===== config.mk =====
export PLATFORM = asap7
export DESIGN_NAME = alu_arbiter
export DESIGN_NICKNAME = d
export VERILOG_FILES = /design/src/rtl/alu_arbiter.sv
export SDC_FILE = /design/constraint.sdc
export NUM_CORES = 1
export LEC_CHECK = 0
export BUFFER_PORTS_ARGS = -buffer_cell BUFx2_ASAP7_75t_R
export CORE_AREA = 1 1 13.6 13.8
export CORNER = TC
export CTS_CLUSTER_DIAMETER = 10
export DETAILED_ROUTE_END_ITERATION = 12
export DIE_AREA = 0 0 14.6 14.8
export PLACE_DENSITY = 0.89
export SLEW_MARGIN = 30
export SYNTH_ARGS = -nofsm -noshare
export SYNTH_HDL_FRONTEND = slang
export SYNTH_SLANG_ARGS = --single-unit

===== constraint.sdc =====
# times in ps, capacitances in fF
create_clock -name clk -period 455 [get_ports clk]
set_input_delay 22.75 -clock clk [delete_from_list [all_inputs] [get_ports clk]]
set_output_delay 22.75 -clock clk [all_outputs]
set_load 2 [all_outputs]

===== src/rtl/alu_arbiter.sv =====
// Round-robin arbiter sharing one combinational ALU between two requesters,
// with registered operands toward the ALU and a registered response.
module alu_arbiter #(
  parameter int WIDTH = 32,
  parameter int OPW   = 3
) (
  input  logic             clk,
  input  logic             rst,
  input  logic [1:0]       req_valid,
  output logic [1:0]       req_ready,
  input  logic [OPW-1:0]   req_op0,
  input  logic [WIDTH-1:0] req_a0,
  input  logic [WIDTH-1:0] req_b0,
  input  logic [OPW-1:0]   req_op1,
  input  logic [WIDTH-1:0] req_a1,
  input  logic [WIDTH-1:0] req_b1,
  output logic [1:0]       rsp_valid,
  input  logic [1:0]       rsp_ready,
  output logic [WIDTH-1:0] rsp_result,
  output logic             rsp_zero,
  output logic             rsp_err,
  output logic [WIDTH-1:0] alu_a,
  output logic [WIDTH-1:0] alu_b,
  output logic [OPW-1:0]   alu_control,
  input  logic [WIDTH-1:0] alu_out,
  input  logic             alu_zero,
  output logic             busy
);

  typedef enum logic [1:0] {
    IDLE = 2'd0,
    EXEC = 2'd1,
    RESP = 2'd2
  } state_t;

  state_t state_r;
  state_t next_s;
  logic   last_grant_r;
  logic   winner_s;
  logic   accept_s;
  logic   rsp_done_s;

  // Flags the undefined ALU control codes 110 and 111.
  function automatic logic is_illegal(input logic [OPW-1:0] op);
    return (op == OPW'(3'b110)) || (op == OPW'(3'b111));
  endfunction

  // Round-robin winner selection, request acceptance and next-state decode.
  always_comb begin
    next_s     = state_r;
    req_ready  = 2'b00;
    winner_s   = 1'b0;
    accept_s   = 1'b0;
    rsp_done_s = 1'b0;
    case (req_valid)
      2'b01:   winner_s = 1'b0;
      2'b10:   winner_s = 1'b1;
      2'b11:   winner_s = ~last_grant_r;
      default: winner_s = 1'b0;
    endcase
    case (state_r)
      IDLE: begin
        if (|req_valid) begin
          req_ready[winner_s] = 1'b1;
          accept_s            = 1'b1;
          next_s              = EXEC;
        end else begin
          next_s = IDLE;
        end
      end
      EXEC: next_s = RESP;
      RESP: begin
        // Only the granted requester's ready bit can retire the response.
        if (rsp_ready[last_grant_r]) begin
          rsp_done_s = 1'b1;
          next_s     = IDLE;
        end else begin
          next_s = RESP;
        end
      end
      default: next_s = IDLE;
    endcase
  end

  // FSM state register.
  always_ff @(posedge clk or posedge rst) begin
    if (rst) begin
      state_r <= IDLE;
    end else begin
      state_r <= next_s;
    end
  end

  // Operand latch, result capture, response valid and busy flag.
  always_ff @(posedge clk or posedge rst) begin
    if (rst) begin
      last_grant_r <= 1'b1;
      alu_a        <= {WIDTH{1'b0}};
      alu_b        <= {WIDTH{1'b0}};
      alu_control  <= {OPW{1'b0}};
      rsp_result   <= {WIDTH{1'b0}};
      rsp_zero     <= 1'b0;
      rsp_err      <= 1'b0;
      rsp_valid    <= 2'b00;
      busy         <= 1'b0;
    end else begin
      busy <= (next_s != IDLE);
      if (accept_s) begin
        last_grant_r <= winner_s;
        alu_a        <= winner_s ? req_a1  : req_a0;
        alu_b        <= winner_s ? req_b1  : req_b0;
        alu_control  <= winner_s ? req_op1 : req_op0;
      end
      if (state_r == EXEC) begin
        // The ALU output is undefined for illegal codes, so force a clean zero result.
        if (is_illegal(alu_control)) begin
          rsp_result <= {WIDTH{1'b0}};
          rsp_zero   <= 1'b1;
          rsp_err    <= 1'b1;
        end else begin
          rsp_result <= alu_out;
          rsp_zero   <= alu_zero;
          rsp_err    <= 1'b0;
        end
        rsp_valid <= last_grant_r ? 2'b10 : 2'b01;
      end else if (rsp_done_s) begin
        rsp_valid <= 2'b00;
      end
    end
  end

endmodule

Yosys cells after proc, flatten, opt, wreduce, memory -nomap -nowiden. Index checks and enable logic that the tools add are counted.

Register bits after elaboration: 107. Latch bits: 0. Bits in writable memories: 0. Bits in read-only memories: 0. Bits of input ports: 173. Output and inout bits: 106. Logic and storage cells: 49. Memories: 0.

$add $sub $neg: 0. Multiply operators: 0. Divide/modulo/power cells: 0. Magnitude comparators: 3. Eq/ne operators: 6. Shifts and indexed selects: 0. Mux-type cells: 23. Bitwise logic cells: 1. Reduce and logical (&&, ||, !) cells: 6.

Operator list (number): $mux 32 (3); $mux 2 (6); $mux 1 (10); $eq 2x2->1 const B (3); $eq 3x3->1 const B (2); $pmux 2 s3 (1); $lt 1x2->1 const B (2); $reduce_bool 2->1 (2); $mux 3 (1); $eq 2x1->1 const B (1); $logic_not 2->1 (1); $pmux 1 s2 (1); $reduce_or 2->1 (1); $demux 1 s1 (1); $ge 1x1->1 const B (1); $logic_and 1x1->1 (1); $logic_or 1x1->1 (1); $not 1->1 (1).

Depth between registers and ports, before layout. Gate-level depths: netlist of the first run.

Word-level depth: 8. Depth in mapped cells: 6. Mapped depth without buffers: 5.

Worst setup path before layout of the first run. OpenSTA, ideal clock, no wires.

Path type: reg-to-output. From: reg state_r[0]. To: out req_ready[0]. Data arrival time: 207.3 ps. Required time: 432.2 ps. Slack: 224.9 ps. Cell stages (with the launch flop): 7. Buffers on the path: 2. Cells stage by stage: DFFASRHQNx1 > AND2x2 > OAI21x1 > INVx2 > BUFx6f > BUFx3 > AND2x2.

Cells in the longest elaborated chain, start to end: 2.

Ends and longest elaborated chain: start, declared (RTL line 36) `state_t state_r;`; start signal, assigned (RTL line 90) `state_r <= next_s;`; $logic_not 2->1 (RTL line 61) `case (state_r)`; $mux 2 (RTL line 61); end, declared (RTL line 10) `output logic [1:0] req_ready,`.

No other way between the ends.

Worst setup path in the final report of the first run. Ends and elaborated chain as after synthesis.

==> results of run 1 <==
-- per-layer routing --
layer,part of all wire [%],vias up
M1,-,2787
M2,27,3935
M3,51,832
M4,15,190
M5,7.1,2
M6,0,0
M7,0,-
-- through the flow --
step	hold slack [ps]	instances	setup slack, ps	power (mW)	util [%]
2_1_floorplan	28.46	613	24.44	1.087	-
4_1_cts	-9.707	1171	125.1	1.595	74.69
3_5_place_dp	46.15	958	173.1	1.302	64.06
3_3_place_gp	45.88	958	177.9	1.291	64.06
6_report	5.896	1220	118.1	1.663	77.25
5_1_grt	-0.1030	1220	108.1	1.715	77.25
-- logic make-up after synthesis --
family	count (synthesis)	share of synthesized area [%]
AOI/OAI and AO/OA	178	28.03
buffers and inverters	145	9.835
DFF	107	53.34
other	1	0.05752
and+or+nand+nor	76	8.742
-- sequential cells by signal, indices dropped and copies added (netlist names) --
signal	flops
last_grant_r	1
rsp_zero	1
alu_control	3
rsp_result	32
state_r	2
rsp_err	1
busy	1
alu_b	32
rsp_valid	2
alu_a	32
-- worst register-to-register path, stage by stage, from the launching register on --
cell         delay, ps
DFFASRHQNx1         80
AND2x2              34
OAI21x1             12
BUFx3               81
AO21x1              59
OA22x2              23
BUFx2               17
-- timing repair --
action / in CTS / in global routing
hold buffers: 197 / 47
endpoints found under the hold margin: 120 / 64
gates resized for setup: 0 / 0
-- layout by cell type (no fill, tap or decap), types with 3 or more instances in the layout --
cell	n
BUFx2	522
INVx1	109
DFFASRHQNx1	107
TIEHIx1	107
AND2x2	70
AO21x1	68
OA22x2	64
AO22x1	32
BUFx4	9
BUFx3	5
OA21x2	4
AND3x1	4
AO221x1	3
-- worst min path at each step --
| stage | end | cells after the start | from | slack, ps |
|---|---|---|---|---|
| finish | state_r[0] | 3 | req_valid[0] | 6 |
| global route | rsp_valid[0] | 4 | rsp_ready[1] | -0.1 |
| CTS | alu_b[14] | 3 | req_b0[14] | -10 |
| detailed placement | rsp_result[1] | 2 | alu_out[1] | 46 |
| global placement | rsp_result[1] | 2 | alu_out[1] | 46 |
| floorplan | rsp_zero | 2 | alu_zero | 28 |
-- layout make-up --
class | instances | area (um^2) | area share, %
Tap cell | 94 | 2.741 | 2.232
Sequential cell | 107 | 40.56 | 33.03
Tie cell | 107 | 4.680 | 3.811
Clock inverter | 7 | 1.618 | 1.318
Clock buffer | 9 | 0.9185 | 0.7480
Multi-Input combinational cell | 254 | 27.96 | 22.77
Timing Repair Buffer | 531 | 39.42 | 32.10
Inverter | 111 | 4.899 | 3.989
-- power breakdown --
group	internal (mW)	switching (mW)
sequential	0.477	0.0489
clock	0.0478	0.109
combinational	0.518	0.462
==> results.py, run 1 <==
metrics = {
    "synthesis": {
        "async_flop_share_pct": 100.0,
        "synth.top_cells.by_area": "DFFASRHQNx1, OA22x2, AND2x2",
        "synth_most_common_cell": "INVx1",
        "yosys_warnings": 1,
        "netlist_instances": 507,
        "synth_cell_types": 21,
        "synth_area_leader_cell": "DFFASRHQNx1",
        "seq_area_frac_synth_pct": 53.34,
        "yosysTopAreaCellShare_pct": 53.34,
        "netlist_area_um2": 76.05,
        "synth_common_cells": "INVx1, DFFASRHQNx1, AND2x2",
        "syn_area_per_cell_um2": 0.1500,
        "synth_seq_cells": 107,
        "synth_flop_cell": "DFFASRHQNx1",
    },
    "clock_network": {
        "clk_pin_slew_ps": 37,
        "post-cts-setup-buffer-count": 0,
        "clock_latency_ps": 70,
        "cts_tree": "done",
        "clockRootBuffer": "BUFx4",
        "htree_levels": 3,
        "clock_path_buffers": 2,
        "clock_sinks": 107,
        "cts_buffers": 9,
    },
    "placement": {
        "hpwl_mm": 1.449,
        "place_congestion": 0.5807,
        "placedInstanceArea_um2": 101.8,
        "portBuffers": 278,
    },
    "critical_path": {
        "critPathSlowestCell": "DFFASRHQNx1",
        "crit_start": "state_r[0]",
        "crit_type": "flop to primary output",
        "cp.required_ps": 432,
        "rr_startpoint": "state_r[0]",
        "timing.critical_path.buf_inv": 2,
        "path_cells": "AND2x2 > OAI21x1 > INVx2 > AND2x2 > BUFx2",
        "cp_top_family": "flip-flops",
        "r2r_end": "alu_b[30]",
        "ff2ff_setup_slack_ps": 131,
        "reg2regPathDepth": 6,
        "cp_slowest_stage_delay_ps": 80,
        "setup.worst_path.end_class": "primary output",
        "path_max_fanout": 31,
        "crit_path_end": "req_ready[0]",
        "critical_path_cell_count": 5,
        "cp.arrival_ps": 314,
        "cpMostUsedCell": "AND2x2",
        "start_kind": "flop",
    },
    "sta": {
        "max_freq_mhz": 2968,
        "rsz0062_at_grt": "false",
        "finalSetupViolCount": 0,
        "worst_pin_slew_ps": 208.7,
        "maxSlewHeadroom_pct": 34.79,
        "skew_ps": 7.268,
        "min_period_over_period_pct": 74.04,
        "hold_violations": 0,
        "report.final.slew_viol_count": 0,
        "fin_setup_tns_ps": 0,
        "finalCriticalPeriod_ps": 336.9,
    },
    "global_route": {
        "groute.layer.m2.usage_pct": 25.12,
        "grt_use_m3_pct": 28.32,
        "grtUsageTotal_pct": 13.29,
        "grt_pass1_vias": 7280,
        "grt_max_degree": 71,
        "overflow": 0,
        "use_m4_pct": 5.389,
        "grt_pass1_wl_mm": 3.611,
        "busiest_layer": "M3",
    },
    "detailed_routing": {
        "route.m3.wl_mm": 1.276,
        "dr_wl_m4_um": 384,
        "totalWireLength_mm": 2.509,
        "vias_per_cell": 6.349,
        "wl_per_cell_um": 2.057,
        "wl_m2_um": 669,
        "drc": 0,
        "ant_nets": 0,
        "via_count": 7746,
        "first_iter_violations": 185,
        "firstDrtPassIters": 4,
    },
    "pwr": {
        "powerDensity_nw_per_um2": 13540,
        "peakVddDrop_mv": 4.094,
        "power.leakage_nw": 83.63,
    },
    "floorplan": {
        "die-width_um": 14.60,
        "initial_core_util_pct": 47.84,
        "die_h_um": 14.80,
        "die_area_um2": 216.1,
        "top_level_ports": 279,
        "core_area_um2": 159.0,
        "row_count": 47,
    },
    "run": {
        "max_cap_violations": 0,
    },
    "layout": {
        "layout-drive-gt1-share_pct": 61.10,
        "area_delta_synth_final_pct": 61.48,
        "stdcell_area_um2": 122.8,
        "fillerInstances": 635,
        "antennaDiodeCount": 0,
        "final_nets": 1294,
    },
    "status": {
        "status": "completed",
    },
    "hold_path": {
        "hold_class": "primary input to flop",
    },
}
No activity file was read; power rests on OpenSTA's default activity.
==> run 2, diff against run 1 <==
==> constraint.sdc (replaced) <==
# times in ps, capacitances in fF
create_clock -name clk -period 340 [get_ports clk]
set_input_delay 17 -clock clk [delete_from_list [all_inputs] [get_ports clk]]
set_output_delay 17 -clock clk [all_outputs]
set_load 2 [all_outputs]
==> results.py, run 2 (synthesis gave the netlist of run 1 again) <==
metrics = {
    "detailed_routing": {
        "via_count": 8049,
        "firstDrtPassIters": 4,
        "route.m3.wl_mm": 1.369,
        "wl_per_cell_um": 2.067,
        "ant_nets": 0,
        "vias_per_cell": 6.264,
        "drc": 0,
        "totalWireLength_mm": 2.656,
        "dr_wl_m4_um": 383,
        "wl_m2_um": 686,
        "first_iter_violations": 202,
    },
    "critical_path": {
        "path_max_fanout": 68,
        "cp.required_ps": 393,
        "rr_startpoint": "state_r[0]",
        "crit_path_end": "alu_b[6]",
        "cp.arrival_ps": 390,
        "r2r_end": "alu_b[6]",
        "crit_start": "state_r[0]",
        "start_kind": "flop",
        "setup.worst_path.end_class": "flop",
        "crit_type": "flop to flop",
        "reg2regPathDepth": 6,
        "ff2ff_setup_slack_ps": 3,
    },
    "global_route": {
        "overflow": 0,
        "grtUsageTotal_pct": 13.17,
        "grt_max_degree": 69,
        "grt_pass1_wl_mm": 3.568,
        "grt_pass1_vias": 7303,
    },
    "floorplan": {
        "die-width_um": 14.60,
        "die_area_um2": 216.1,
        "die_h_um": 14.80,
        "row_count": 47,
        "initial_core_util_pct": 47.84,
        "core_area_um2": 159.0,
        "top_level_ports": 279,
    },
    "sta": {
        "min_period_over_period_pct": 99.21,
        "rsz0062_at_grt": "false",
        "max_freq_mhz": 2965,
        "worst_pin_slew_ps": 248.4,
        "finalCriticalPeriod_ps": 337.3,
        "finalSetupViolCount": 0,
        "fin_setup_tns_ps": 0,
        "maxSlewHeadroom_pct": 22.37,
        "skew_ps": 5.329,
        "report.final.slew_viol_count": 0,
        "hold-worst-slack_ps": 2.516,
        "hold_violations": 0,
    },
    "clock_network": {
        "cts_tree": "done",
        "htree_levels": 3,
        "cts_buffers": 9,
        "cts_resized": 0,
        "clk_pin_slew_ps": 35,
        "clockRootBuffer": "BUFx4",
        "clock_path_buffers": 2,
        "clock_sinks": 107,
        "clock_latency_ps": 70,
    },
    "layout": {
        "final_nets": 1359,
        "multi_input_area_um2": 27.96,
        "layout-drive-gt1-share_pct": 63.22,
        "area_delta_synth_final_pct": 67.35,
        "fillerInstances": 595,
        "final_common_cell": "BUFx2",
        "largestRegisters": "alu_a: 32 flops, alu_b: 32 flops, rsp_result: 32 flops",
        "final_cell_mix": "BUFx2, INVx1, DFFASRHQNx1, TIEHIx1, AND2x2",
        "regArea_um2": 40.56,
        "instances_no_fill": 1285,
        "antennaDiodeCount": 0,
    },
    "pwr": {
        "power.leakage_nw": 87.73,
        "powerDensity_nw_per_um2": 18000,
        "peakVddDrop_mv": 5.568,
    },
    "placement": {
        "dp.cells": 961,
        "hpwl_mm": 1.462,
        "portBuffers": 278,
        "place_congestion": 0.5778,
    },
    "status": {
        "status": "completed",
    },
    "hold_path": {
        "hold_class": "primary input to flop",
    },
    "run": {
        "max_cap_violations": 0,
    },
}
## run 2: power breakdown
group | internal (mW) | total, mW | switching [mW]
sequential | 0.638 | 0.706 | 0.0675
combinational | 0.727 | 1.36 | 0.634
clock | 0.0754 | 0.224 | 0.148
## run 2: repair_timing
item	CTS	global route
hold buffers	196	112
setup buffers	0	0
hold endpoints to repair	143	59
## run 2: worst min path at each step
stage                     slack [ps]        endpoint  cells after the start         from
final                              3       alu_b[20]                      4   req_b1[20]
after CTS                        -16       alu_b[11]                      3   req_b0[11]
after global placement            40   rsp_result[1]                      2   alu_out[1]
after global routing            -0.4       alu_a[24]                      4   req_a1[24]
after floorplan                   23        rsp_zero                      2     alu_zero
after detailed placement          40  rsp_result[31]                      2  alu_out[31]
## run 2: area by class of cell
class | count | share of cell area [%]
Clock buffer | 10 | 0.8821
Clock inverter | 6 | 1.249
Inverter | 111 | 3.849
Multi-Input combinational cell | 254 | 21.97
Sequential cell | 107 | 31.87
Tap cell | 94 | 2.154
Tie cell | 107 | 3.677
Timing Repair Buffer | 596 | 34.35
## run 2: layer usage
layer,GRT usage [%],part of all wire [%],vias up
M1,-,-,2917
M2,24.66,26,4063
M3,27.84,52,866
M4,5.795,14,201
M5,6.333,8.1,2
M6,0,0,0
M7,0,0,-
## run 2: worst max-delay path, cell delays in order, from the launching register on
cell and delay, ps:
DFFASRHQNx1 79, AND2x2 32, OAI21x1 10, BUFx3 57, AO21x1 40, OA22x2 23, BUFx2 21
## run 2: metrics by stage
step / total power, mW / cell area [um^2] / setup WS (ps) / utilization, %
after detailed placement: 1.748 / 102.1 / 61.55 / 64.22
after global placement: 1.733 / 102.1 / 64.16 / 64.22
after floorplan: 1.453 / 80.70 / 110.1 / -
after CTS: 2.138 / 119.1 / 24.21 / 74.92
final: 2.290 / 127.3 / 2.697 / 80.05
after global routing: 2.358 / 127.3 / 2.550 / 80.05
